===== src/rtl/seq_cmp_pkg.sv =====
// Shared types for the sequential magnitude comparator: FSM states and the
// internal result encoding that gets decoded into the Eq/Gt/Lt flags.
package seq_cmp_pkg;

    typedef enum logic [1:0] {
        ST_IDLE = 2'b00,
        ST_RUN  = 2'b01,
        ST_DONE = 2'b10
    } state_t;

    typedef enum logic [1:0] {
        RES_EQ = 2'b00,
        RES_GT = 2'b01,
        RES_LT = 2'b10
    } res_t;

    // Returns the one-hot flag triple ordered {eq, gt, lt}
    function automatic logic [2:0] res_to_flags(input res_t res);
        logic [2:0] flags;
        case (res)
            RES_EQ:  flags = 3'b100;
            RES_GT:  flags = 3'b010;
            RES_LT:  flags = 3'b001;
            default: flags = 3'b000;
        endcase
        return flags;
    endfunction

endpackage


===== src/rtl/seq_cmp_bit_cell.sv =====
// One-bit magnitude comparator cell; invert swaps the gt/lt decision so the
// sign bit of a two's-complement operand can be handled by the same cell.
module seq_cmp_bit_cell (
    input  logic a,
    input  logic b,
    input  logic invert,
    output logic eq,
    output logic gt,
    output logic lt
);

    logic diff;

    assign diff = a ^ b;
    assign eq   = ~diff;
    assign gt   = diff & (a ^ invert);
    assign lt   = diff & ~(a ^ invert);

endmodule


===== src/rtl/seq_mag_cmp.sv =====
// Bit-serial MSB-first magnitude comparator with start/busy/done handshake.
// Define SEQ_CMP_SIGNED_EN to add the signed_mode port (two's-complement compare).
module seq_mag_cmp
    import seq_cmp_pkg::*;
#(
    parameter int WIDTH = 8
) (
    input  logic             clk,
    input  logic             rst,
    input  logic             start,
    input  logic [WIDTH-1:0] A,
    input  logic [WIDTH-1:0] B,
`ifdef SEQ_CMP_SIGNED_EN
    input  logic             signed_mode,
`endif
    output logic             busy,
    output logic             done,
    output logic             Eq,
    output logic             Gt,
    output logic             Lt
);

    localparam int IDX_W = $clog2(WIDTH);
    localparam logic [IDX_W-1:0] IDX_TOP = IDX_W'(WIDTH - 1);

    state_t           state;
    logic [WIDTH-1:0] a_sh;
    logic [WIDTH-1:0] b_sh;
    logic [IDX_W-1:0] idx;
    logic             sgn;
    logic             invert;
    logic             cell_eq;
    logic             cell_gt;
    logic             cell_lt;
    res_t             cell_res;

`ifdef SEQ_CMP_SIGNED_EN
    logic sgn_q;
    assign sgn = sgn_q;
`else
    assign sgn = 1'b0;
`endif

    // Only the sign bit position flips the decision in signed mode
    assign invert = sgn & (idx == IDX_TOP);

    seq_cmp_bit_cell u_cell (
        .a      (a_sh[WIDTH-1]),
        .b      (b_sh[WIDTH-1]),
        .invert (invert),
        .eq     (cell_eq),
        .gt     (cell_gt),
        .lt     (cell_lt)
    );

    always_comb begin
        cell_res = RES_EQ;
        if (cell_gt) begin
            cell_res = RES_GT;
        end else if (cell_lt) begin
            cell_res = RES_LT;
        end
    end

    // Flags are only touched on the RUN->DONE edge so they survive a new start
    always_ff @(posedge clk) begin
        if (rst) begin
            state <= ST_IDLE;
            busy  <= 1'b0;
            done  <= 1'b0;
            Eq    <= 1'b0;
            Gt    <= 1'b0;
            Lt    <= 1'b0;
            a_sh  <= '0;
            b_sh  <= '0;
            idx   <= '0;
`ifdef SEQ_CMP_SIGNED_EN
            sgn_q <= 1'b0;
`endif
        end else begin
            case (state)
                ST_IDLE, ST_DONE: begin
                    done <= 1'b0;
                    if (start) begin
                        a_sh  <= A;
                        b_sh  <= B;
                        idx   <= IDX_TOP;
`ifdef SEQ_CMP_SIGNED_EN
                        sgn_q <= signed_mode;
`endif
                        busy  <= 1'b1;
                        state <= ST_RUN;
                    end else begin
                        state <= ST_IDLE;
                    end
                end
                ST_RUN: begin
                    if (cell_eq && (idx != '0)) begin
                        a_sh <= {a_sh[WIDTH-2:0], 1'b0};
                        b_sh <= {b_sh[WIDTH-2:0], 1'b0};
                        idx  <= idx - 1'b1;
                    end else begin
                        {Eq, Gt, Lt} <= res_to_flags(cell_res);
                        busy         <= 1'b0;
                        done         <= 1'b1;
                        state        <= ST_DONE;
                    end
                end
                default: begin
                    busy  <= 1'b0;
                    done  <= 1'b0;
                    state <= ST_IDLE;
                end
            endcase
        end
    end

endmodule


===== config.mk =====
export PLATFORM = asap7
export DESIGN_NAME = seq_mag_cmp
export DESIGN_NICKNAME = d
export VERILOG_FILES = /design/src/rtl/seq_cmp_pkg.sv /design/src/rtl/seq_cmp_bit_cell.sv /design/src/rtl/seq_mag_cmp.sv
export SDC_FILE = /design/constraint.sdc
export NUM_CORES = 1
export LEC_CHECK = 0
export BUFFER_PORTS_ARGS = -buffer_cell BUFx2_ASAP7_75t_R
export CAP_MARGIN = 0
export CORE_MARGIN = 2.5
export CORE_UTILIZATION = 41
export CORNER = TC
export CTS_CLUSTER_SIZE = 40
export DETAILED_ROUTE_END_ITERATION = 16
export SYNTH_ARGS = -nofsm -noshare
export SYNTH_HDL_FRONTEND = slang
export SYNTH_SLANG_ARGS = --single-unit

===== constraint.sdc =====
# times in ps, capacitances in fF
create_clock -name clk -period 685 [get_ports clk]
set_input_delay 102.75 -clock clk [delete_from_list [all_inputs] [get_ports clk]]
set_output_delay 102.75 -clock clk [all_outputs]
set_load 2 [all_outputs]

# ---- Yosys cells after proc, flatten, opt, wreduce, memory -nomap -nowiden
# Index checks and enable logic that the tools add are counted.
# Widths: inputs -> output; s select.
dict set report totals {
  elab_cells 52
  ff_bits 26
  output_inout_bits 5
}
dict set report op_classes {
  addsub 1
  bitwise_logic 7
  eq_ne 7
  n_reduce_logical 10
  muxes 18
}
# operator n
set op_table {}
lappend op_table {{$mux 8} 4}
lappend op_table {{$pmux 8 s2} 2}
lappend op_table {{$pmux 3 s3} 1}
lappend op_table {{$mux 2} 3}
lappend op_table {{$mux 3} 2}
lappend op_table {{$ne 2x2->1 const B} 3}
lappend op_table {{$pmux 3 s2} 1}
lappend op_table {{$eq 2x1->1 const B} 2}
lappend op_table {{$eq 2x2->1 const B} 2}
lappend op_table {{$logic_not 2->1} 2}
lappend op_table {{$not 1->1} 4}
lappend op_table {{$pmux 2 s2} 1}
lappend op_table {{$reduce_and 2->1} 2}
lappend op_table {{$reduce_or 2->1} 2}
lappend op_table {{$mux 1} 3}
lappend op_table {{$reduce_and 3->1} 1}
lappend op_table {{$reduce_bool 3->1} 1}
lappend op_table {{$sub 3x1->3 const B} 1}
lappend op_table {{$and 1x1->1} 2}
lappend op_table {{$pmux 1 s2} 1}
lappend op_table {{$reduce_bool 2->1} 1}
lappend op_table {{$logic_and 1x1->1} 1}
lappend op_table {{$xor 1x1->1} 1}

# ---- Logic depth before layout (Yosys ltp)
# Gate-level depths: netlist of the first run.
dict set report depth {
  ltp_word 6
  ltp_mapped 6
  mapped_depth_nobuf 4
}

# ---- Cells and area by module
# From an unflattened synthesis of the first run, not the netlist that was laid out.
dict set report hier_totals {
  hier_cells 151
  hier_area_um2 19.450
}
# module area_each_um2 seq_area_each_um2 cells_per_inst instances
set modules_own_cells {}
lappend modules_own_cells {seq_mag_cmp 18.721 7.582 143 1}
lappend modules_own_cells {seq_cmp_bit_cell 0.729 0.000 8 1}

# ---- Least setup slack after synthesis of the first run
# Ideal clock, no wire load.
dict set report synth_path {
  kind {register to register}
  startpoint {register b_sh[7]}
  endpoint {register idx[0]}
  stages_incl_launch_ff 7
  arrival_time_ps 231.3
  synth_period_minus_slack_ps 249.0
  t_required_ps 667.3
  path_buffers 2
  slack_ps 436.0
  path_cell_list {DFFHQNx1 > XOR2x2 > OR4x1 > BUFx6f > NAND2x2 > BUFx6f > OA21x2}
}
dict set report synth_between {
  elab_chain_cells 5
}
# item line_no
set synth_lines {}
lappend synth_lines {{start, declared} seq_mag_cmp.sv:28} ;# logic [WIDTH-1:0] b_sh;
lappend synth_lines {{start signal, assigned} seq_mag_cmp.sv:100} ;# b_sh <= {b_sh[WIDTH-2:0], 1'b0};
lappend synth_lines {{$xor 1x1->1} seq_cmp_bit_cell.sv:14} ;# assign diff = a ^ b;
lappend synth_lines {{$not 1->1} seq_cmp_bit_cell.sv:15} ;# assign eq = ~diff;
lappend synth_lines {{$logic_and 1x1->1} seq_mag_cmp.sv:98} ;# if (cell_eq && (idx != '0)) begin
lappend synth_lines {{$ne 2x2->1 (no source line)} -}
lappend synth_lines {{$reduce_and 3->1 (no source line)} -}
lappend synth_lines {{end signal, assigned} seq_mag_cmp.sv:101} ;# idx <= idx - 1'b1;
lappend synth_lines {{end, declared} seq_mag_cmp.sv:29} ;# logic [IDX_W-1:0] idx;
# No other way between the ends.
# A chain may end at the register's enable or synchronous reset.

# ---- Final worst setup path of the first run
dict set report layout_path {
  startpoint {register state[0]}
  endpoint {register idx[0]}
}
dict set report layout_between {
  elab_chain_cells 4
}
# item line_no
set layout_lines {}
lappend layout_lines {{start, declared} seq_mag_cmp.sv:26} ;# state_t state;
lappend layout_lines {{start signal, assigned} seq_mag_cmp.sv:68} ;# state <= ST_IDLE;
lappend layout_lines {{start signal, assigned} seq_mag_cmp.sv:92} ;# state <= ST_RUN;
lappend layout_lines {{start signal, assigned} seq_mag_cmp.sv:94} ;# state <= ST_IDLE;
lappend layout_lines {{$eq 2x2->1 / $logic_not 2->1 (equally long branches)} seq_mag_cmp.sv:81} ;# case (state)
lappend layout_lines {{$reduce_or 2->1} seq_mag_cmp.sv:81}
lappend layout_lines {{$ne 2x2->1 (no source line) / $reduce_bool 2->1 (equally long branches)} -}
lappend layout_lines {{$reduce_and 3->1 (no source line)} -}
# Several ways; a longest one is shown, not always the timed one.

==> results of run 1 <==
==> area by class of cell <==
cell class / instances / area, sq um / area share
clock buffers: 3 / 0.2187 / 0.009888
clock inverters: 1 / 0.07290 / 0.003296
inverters: 23 / 1.006 / 0.04548
multi-input cells: 94 / 10.16 / 0.4595
flip-flops and latches: 26 / 7.582 / 0.3428
well taps: 48 / 1.400 / 0.06328
repair buffers: 23 / 1.677 / 0.07581
==> stage by stage <==
stage / power (mW) / area (sq um) / utilization / worst slack, ps / instances
floorplan: 0.08378 / 19.71 / - / 436.0 / 154
global placement: 0.08687 / 21.83 / 0.4911 / 338.3 / 214
detailed placement: 0.08690 / 21.83 / 0.4911 / 336.3 / 214
CTS: 0.1048 / 22.12 / 0.4977 / 336.9 / 218
global route: 0.1080 / 22.12 / 0.4977 / 324.3 / 218
finish: 0.1043 / 22.12 / 0.4977 / 332.5 / 218
==> cell usage after synthesis, drive strengths merged <==
| cell type | n |
|---|---|
| OR2 | 2 |
| OA21 | 18 |
| BUF | 11 |
| AO21 | 4 |
| AO221 | 1 |
| OA211 | 1 |
| AOI221 | 1 |
| OR4 | 2 |
| DFFHQN | 26 |
| AOI211 | 13 |
| OAI21 | 3 |
| AOI21 | 2 |
| NAND2 | 4 |
| AND2 | 2 |
| XOR2 | 1 |
| OR3 | 16 |
| AND4 | 2 |
| AND3 | 18 |
| NOR2 | 4 |
| INV | 23 |
==> path summary, 6_finish.rpt <==
path,endpoint,cells past startpoint,startpoint,slack [ps]
max,idx[0],3,state[0],333
min,idx[2],2,idx[2],64
max reg2reg,idx[0],3,state[0],333
min reg2reg,idx[2],2,idx[2],64
==> flip-flops by register name, indices dropped and copies added (netlist names) <==
name / count
Eq: 1
Lt: 1
idx: 3
b_sh: 8
done: 1
a_sh: 8
state: 2
busy: 1
Gt: 1
==> cells by family (layout without fill, tap and decap cells) <==
logic type | count (synthesis) | after routing | share of synthesized area
buffers and inverters | 34 | 50 | 0.09985
flip-flops | 26 | 26 | 0.3846
AND/OR/NAND/NOR | 50 | 50 | 0.2278
AO/OA/AOI/OAI | 43 | 43 | 0.2796
XOR/XNOR | 1 | 1 | 0.008136
==> metal layers <==
| layer | share of wire | routed length (um) | vias up | GRT usage |
|---|---|---|---|---|
| M6 | 0 | 0 | 0 | 0 |
| M7 | 0 | 0 | - | 0 |
| M1 | - | - | 562 | - |
| M3 | 0.42 | 157 | 49 | 0.05303 |
| M4 | 0.094 | 35 | 15 | 0.01946 |
| M5 | 0.065 | 24 | 0 | 0.01315 |
| M2 | 0.42 | 155 | 705 | 0.07447 |
==> power groups by stage <==
stage,clock [mW],sequential (mW),combinational [mW]
2_1_floorplan,0,0.0565,0.0272
3_3_place_gp,0,0.0579,0.0290
3_5_place_dp,0,0.0578,0.0291
4_1_cts,0.0198,0.0558,0.0292
5_1_grt,0.0211,0.0562,0.0307
6_report,0.0195,0.0557,0.0291
==> critical path, cell delays in order (launching register included) <==
cell,delay [ps]
DFFHQNx1,117
OR4x1,108
NAND2x2,76
OA21x2,37
==> reports/qor.csv, run 1 <==
metric,value,unit
clk_pin_slew,48,ps
clk_path_buf_depth,2,
power_density,4715,nW/um^2
final_layout_size_suffix_gt1_frac,0.3059,
die_area,142.4,sq um
wire_per_inst,1.706,um
hold_viol,0,
vdd_drop_max,1.149,mV
ys_top_cells_by_area,"DFFHQNx1 38%, AOI211x1 12%, OA21x2 9.3%, AND3x1 8.0%, OR3x1 7.1%",
drc_errors,0,
h-tree-depth,1,
relSlewSlack,0.4702,
post-cts-setup-buffers,0,
place_hpwl,269.5,um
overflow,0,
fill_cells,246,
power_frac_seq,0.534,
synth-seq-cells,26,
row_count,24,
cp.arrival,398,ps
drv_cap,0,
die_w,11.93,um
worst_hold_slack,63.97,ps
grt_pass1_vias,1221,
switching_share,0.3201,
grt_use_total,0.03249,
start_kind,register,
grt_pass1_wl,586,um
die-height,11.93,um
yosysTopAreaCell,DFFHQNx1,
finalCritPeriodShare,0.5145,
crit_required,731,ps
cp_max_fo,22,
setup_violations,0,
coreArea,44.44,sq um
n_antenna_cell,0,
seq_area_frac_synth,0.3846,
cts_tree,built,
internal_power,0.07089,mW
layout_common_cells,"26 x DFFHQNx1, 26 x BUFx2, 23 x INVx1, 18 x AND3x1, 18 x OA21x2",
clockPowerShare,0.187,
clock_latency,52,ps
wirelength,372,um
cts_resized,0,
numPortBuffers,23,
grt_max_degree,23,
syn_avg_cell_area,0.1280,sq um
fin_setup_tns,0,ps
rsz0062_at_grt,no,
synthesis.area,19.71,sq um
hold_path_class,register to register,
clkSinkCount,26,
period_minus_slack,352.5,ps
post_drt_via_cell_ratio,6.106,
ios,24,
end_kind,register,
synth_top_area_frac,0.3846,
fin_skew,5.674,ps
crit_type,register to register,
yosys_warnings,1,
gp_congestion,0.5034,
final_max_slew_viol_count,0,
combPwrFrac,0.279,
drtIter0Drc,32,
vias,1331,
synth_cell_types,23,
syn_nets,173,
status,"finished, final reports clean",
ant_nets,0,
nNetsFinal,190,
clock.fmax,2837,MHz
leakage,16.17,nW
cts_root_buf,BUFx2,
tightest_slew,169.5,ps
cts_buffers,3,
start_util,0.4436,
syn2layout_area_growth,12.21,%
hold_buffers,0,
dr.pass1.iters,2,
p_sw,0.03339,mW
synth_cells,154,
Note: power is estimated with default switching activity, not from simulation.
==> run 2, diff against run 1 <==
--- a/config.mk
+++ b/config.mk
@@ -5,6 +5,7 @@
 export SDC_FILE = /design/constraint.sdc
 export NUM_CORES = 1
 export LEC_CHECK = 0
+export ABC_AREA = 1
 export BUFFER_PORTS_ARGS = -buffer_cell BUFx2_ASAP7_75t_R
 export CAP_MARGIN = 0
 export CORE_MARGIN = 2.5
==> constraint.sdc (replaced) <==
# times in ps, capacitances in fF
create_clock -name clk -period 325 [get_ports clk]
set_input_delay 48.75 -clock clk [delete_from_list [all_inputs] [get_ports clk]]
set_output_delay 48.75 -clock clk [all_outputs]
set_load 2 [all_outputs]
==> run 2 against run 1 <==
Against the previous run:
- cell area increased by 19%
- non-clock buffer count is 4 higher
- highest routed layer unchanged
- maximum frequency grew 29%
- via count grew 1.8%
- largest power group unchanged
- synthesized cell count is 16% higher
==> reports/qor.csv, run 2 <==
metric,value,unit,change
synth_cell_types,19,,-17%
syn_nets,198,,+14%
gp_congestion,0.4971,,-1.3%
leakage,20.43,nW,+26%
syn_avg_cell_area,0.1298,sq um,+1.4%
n_antenna_cell,0,,unchanged
synth-seq-cells,26,,unchanged
tightest_slew,162.3,ps,-7.177 ps
ys.flop_type,DFFHQNx1,,
synth_top_area_frac,0.3262,,-0.05839
rsz0062_at_grt,no,,
numPortBuffers,23,,unchanged
dr_wl_m3,168,um,+7.0%
synth_cells,179,,+16%
end_kind,register,,
hold_path_class,primary input to register,,
worstHoldStart,rst,,
reg.largest.list,"a_sh (8), b_sh (8), idx (3)",,
clk_path_buf_depth,2,,unchanged
cts_root_buf,BUFx2,,
coreArea,54.33,sq um,+22%
die_area,157.0,sq um,+10%
synthTopCellsByCount,"26 x DFFHQNx1, 26 x INVx1, 23 x OAI21x1",,
die-height,12.53,um,+5.0%
start_kind,register,,
relSlewSlack,0.4927,,+0.02243
m2_length,133,um,-14%
dr.pass1.iters,2,,unchanged
setup_violations,0,,unchanged
fill_cells,298,,+21%
worstSetupStartpoint,idx[0],,
place_hpwl,287,um,+6.5%
overflow,0,,unchanged
ant_nets,0,,unchanged
wl_m4,29,um,-17%
cts_tree,built,,
clock_latency,51,ps,about the same
final_common_cell,BUFx2,,
fin_skew,4.792,ps,-0.8824 ps
drtIter0Drc,41,,+28%
grt_max_degree,34,,+48%
finalCritPeriodShare,0.8406,,+0.3261
period_minus_slack,273.2,ps,-79.25 ps
power_density,9873,nW/um^2,+110%
cp_max_fo,31,,+41%
fin_util,0.4839,,-0.01381
start_util,0.4278,,-0.01575
grt_use_total,0.03044,,-0.002049
grt_pass1_vias,1390,,+14%
die_w,12.53,um,+5.0%
wire_per_inst,1.392,um,-18%
crit_type,register to register,,
async_flop_share,0,,unchanged
status,"finished, final reports clean",,
cp.arrival,311,ps,-87 ps
syn2layout_area_growth,13.11,%,
cts_buffers,3,,unchanged
yosysTopAreaCell,DFFHQNx1,,
ios,24,,unchanged
hold_viol,0,,unchanged
rr_startpoint,idx[0],,
yosys_warnings,1,,unchanged
post_drt_via_cell_ratio,5.314,,-13%
h-tree-depth,1,,unchanged
fin_setup_tns,0,ps,unchanged
layout_common_cells,"27 x BUFx2, 26 x DFFHQNx1, 26 x INVx1, 23 x OAI21x1, 21 x NOR2x2",,
row_count,27,,+13%
ys_top_cells_by_area,"DFFHQNx1 33%, NOR2x2 13%, OAI21x1 12%, NAND2x1 7.5%, OA21x2 7.0%",,
vdd_drop_max,2.344,mV,+100%
seq_area_frac_synth,0.3262,,-0.05839
drc_errors,0,,unchanged
clkSinkCount,26,,unchanged
synthesis.area,23.24,sq um,+18%
crit_required,363,ps,-368 ps
wirelength,355,um,-4.6%
clock.fmax,3660,MHz,+29%
final_max_slew_viol_count,0,,unchanged
nNetsFinal,221,,+16%
grt_pass1_wl,614,um,+4.8%
vias,1355,,+1.8%
final_layout_size_suffix_gt1_frac,0.4627,,+0.1568
drv_cap,0,,unchanged
clk_pin_slew,46,ps,-2 ps
post-cts-setup-buffers,0,,unchanged
==> run 2: metrics by stage <==
step	power, mW	hold WS, ps	area [sq um]	worst slack, ps	cells
floorplan	0.2120	45.20	23.24	100.3	179
global placement	0.2185	53.71	25.88	67.24	250
detailed placement	0.2202	54.40	25.88	60.20	250
CTS	0.2625	14.66	26.29	53.90	255
global route	0.2700	14.47	26.29	39.29	255
finish	0.2595	15.23	26.29	51.79	255
==> run 2: cells by family after synthesis <==
family          after synthesis  share of synthesized area
flops                        26                     0.3262
buf+inv                      38                    0.09912
xor+xnor                      1                   0.007528
compound gates               43                     0.2108
simple gates                 71                     0.3563
==> run 2: what timing repair did <==
item,in CTS,in global routing
hold buffers,1,0
gates resized for setup,0,0
hold endpoints to repair,1,0
==> run 2: routing by layer <==
metal | part of all wire | GRT usage
M7 | 0 | 0
M6 | 0 | 0
M5 | 0.065 | 0.01483
M4 | 0.082 | 0.01504
M3 | 0.47 | 0.05811
M2 | 0.37 | 0.06096
==> run 2: report_power, final <==
group | total (mW) | internal (mW) | switching (mW)
sequential | 0.119 | 0.110 | 0.00865
combinational | 0.0959 | 0.0423 | 0.0536
clock | 0.0446 | 0.0152 | 0.0293
==> run 2: layout make-up <==
type	count	area [sq um]	area share
clock buffer	4	0.3353	0.01276
tap	54	1.575	0.05990
sequential	26	7.582	0.2884
multi-input combinational	115	13.36	0.5080
timing repair buffer	27	2.129	0.08098
inverter	29	1.312	0.04992
==> run 2: worst max-delay path, cell delays in order, from the launching register on <==
cell	delay, ps
DFFHQNx1	85
NAND2x2	28
OAI21x1	17
OAI21x1	40
BUFx10	48
OAI21x1	20
NOR2x2	14
==> run 2: final timing paths <==
kind	to	slack [ps]	cells after the start
setup reg to reg	b_sh[6]	52	6
hold / removal	busy	15	3
hold reg to reg	done	53	1
setup / recovery	b_sh[6]	52	6
==> run 3, diff against run 2 <==
==> constraint.sdc (replaced) <==
# times in ps, capacitances in fF
create_clock -name clk -period 220 [get_ports clk]
set_input_delay 33 -clock clk [delete_from_list [all_inputs] [get_ports clk]]
set_output_delay 33 -clock clk [all_outputs]
set_load 2 [all_outputs]
==> run 3 against run 2 <==
Against the previous run:
- highest routed layer unchanged
- register-to-register slack worse by 49 ps
- critical path depth is 1 higher
- critical endpoint is now a_sh[2]
- critical path type unchanged
- clock power is 25% higher
- clock-buffer cell count is 1 lower
- wire length is 4.5% higher
- clock skew is 0.32 ps lower
- sequential cell count stayed put
==> reports/qor.csv, run 3 (synthesis gave the netlist of run 2 again) <==
metric,value,unit,change
ant_nets,0,,unchanged
start_kind,register,,
hold-path-cell-count,3,,unchanged
coreArea,54.33,sq um,unchanged
die-height,12.53,um,unchanged
fin_skew,4.470,ps,-0.3215 ps
whs_endpoint,busy,,
crit_type,register to register,,
finalCritPeriodShare,0.9858,,+0.1452
vdd_drop_max,3.243,mV,+38%
clock.fmax,4611,MHz,+26%
r2r_end,a_sh[2],,
grt_use_total,0.03062,,+0.0001807
gp_congestion,0.5169,,+4.0%
leakage,22.80,nW,+12%
syn2layout_area_growth,19.76,%,
numPortBuffers,23,,unchanged
worst_hold_slack,1.435,ps,-13.80 ps
drtIter0Drc,9,,-78%
power_density,14100,nW/um^2,+43%
switching_share,0.3512,,-0.001844
dp_slack,4.819,ps,-55.39 ps
place_hpwl,307.5,um,+7.1%
status,"finished, final reports clean",,
cts_buffers,3,,unchanged
clockPowerShare,0.142,,-0.030
row_count,27,,unchanged
combPwrFrac,0.415,,+0.045
hold_viol,0,,unchanged
end_kind,register,,
final_layout_size_suffix_gt1_frac,0.5070,,+0.04429
wire_per_inst,1.379,um,-0.93%
internal_power,0.2545,mW,+52%
dr.pass1.iters,2,,unchanged
cp.arrival,257,ps,-55 ps
wirelength,371,um,+4.5%
wl_m4,32,um,+10%
relSlewSlack,0.8353,,+0.3426
drv_cap,0,,unchanged
clkSinkCount,26,,unchanged
h-tree-depth,1,,unchanged
clk_pin_slew,44,ps,-2 ps
die_area,157.0,sq um,unchanged
nNetsFinal,236,,+6.8%
clock_latency,50,ps,about the same
clk_path_buf_depth,2,,unchanged
grt_pass1_wl,622,um,+1.3%
rsz0062_at_grt,yes,,
vias,1414,,+4.4%
reg.largest.list,"a_sh (8), b_sh (8), idx (3)",,
worstHoldStart,rst,,
dr_wl_m3,170,um,+1.2%
m2_length,141,um,+6.0%
crit_required,260,ps,-103 ps
die_w,12.53,um,unchanged
ios,24,,unchanged
overflow,0,,unchanged
rr_startpoint,state[1],,
post_drt_via_cell_ratio,5.257,,-1.1%
grt_pass1_vias,1422,,+2.3%
cp_max_fo,15,,-52%
fin_setup_tns,0,ps,unchanged
period_minus_slack,216.9,ps,-56.33 ps
start_util,0.4278,,unchanged
power_frac_seq,0.443,,-0.016
layout_setup_ws,3.123,ps,-48.67 ps
tightest_slew,52.71,ps,-109.6 ps
final_max_slew_viol_count,0,,unchanged
grt_max_degree,16,,-53%
hold_path_class,primary input to register,,
drc_errors,0,,unchanged
setup_violations,0,,unchanged
layout_common_cells,"27 x BUFx2, 26 x DFFHQNx1, 26 x INVx1, 23 x OAI21x1, 21 x NOR2x2",,
final_common_cell,BUFx2,,
p_sw,0.1378,mW,+50%
rr_worst_depth,7,,+1
n_antenna_cell,0,,unchanged
cts_root_buf,BUFx2,,
r2r_slack,3,ps,-49 ps
cts_tree,built,,
-- run 3: critical path: stages (launching register included) --
cell and delay, ps:
DFFHQNx1 71, INVx2 17, NOR2x2 13, OAI21x1 14, OAI21x1 20, BUFx6f 32, AND2x2 28, NOR2x2 10
-- run 3: routing by layer --
metal	track usage	share of wire
M3	0.05594	0.46
M5	0.01615	0.073
M7	0	0
M4	0.01607	0.086
M2	0.06233	0.38
M6	0	0
-- run 3: cell type report --
cell class	instances	area (sq um)
Inverter	29	1.312
Clock buffer	3	0.2187
Multi-Input combinational cell	115	13.53
Timing Repair Buffer	42	3.616
Tap cell	54	1.575
Sequential cell	26	7.582
Fill cell	303	26.49
-- run 3: stage by stage --
| step | utilization | instance area (sq um) | cells | power (mW) |
|---|---|---|---|---|
| finish | 0.5123 | 27.83 | 269 | 0.3923 |
| global route | 0.5123 | 27.83 | 269 | 0.4069 |
| CTS | 0.5032 | 27.34 | 266 | 0.3907 |
| detailed placement | 0.4979 | 27.05 | 262 | 0.3393 |
| global placement | 0.4979 | 27.05 | 262 | 0.3371 |
| floorplan | - | 23.24 | 179 | 0.3139 |
-- run 3: power by group through the flow --
stage	Clock, mW	Sequential, mW	Combinational [mW]
after global routing	0.0607	0.175	0.171
after floorplan	0	0.180	0.134
after CTS	0.0572	0.174	0.160
after global placement	0	0.180	0.157
final	0.0557	0.174	0.163
after detailed placement	0	0.180	0.159
-- run 3: worst max path at each step --
stage / startpoint / endpoint
CTS: state[1] / a_sh[2]
global route: state[1] / a_sh[2]
detailed placement: state[1] / a_sh[2]
finish: state[1] / a_sh[2]
floorplan: state[1] / b_sh[1]
global placement: state[0] / b_sh[6]
-- run 3: what timing repair did --
item | 4_1_cts | 5_1_grt
setup buffers | 0 | 1
hold buffers | 1 | 0
endpoints found under the hold margin | 1 | 0
setup endpoints to repair | 0 | 16
gates resized for setup | 0 | 7
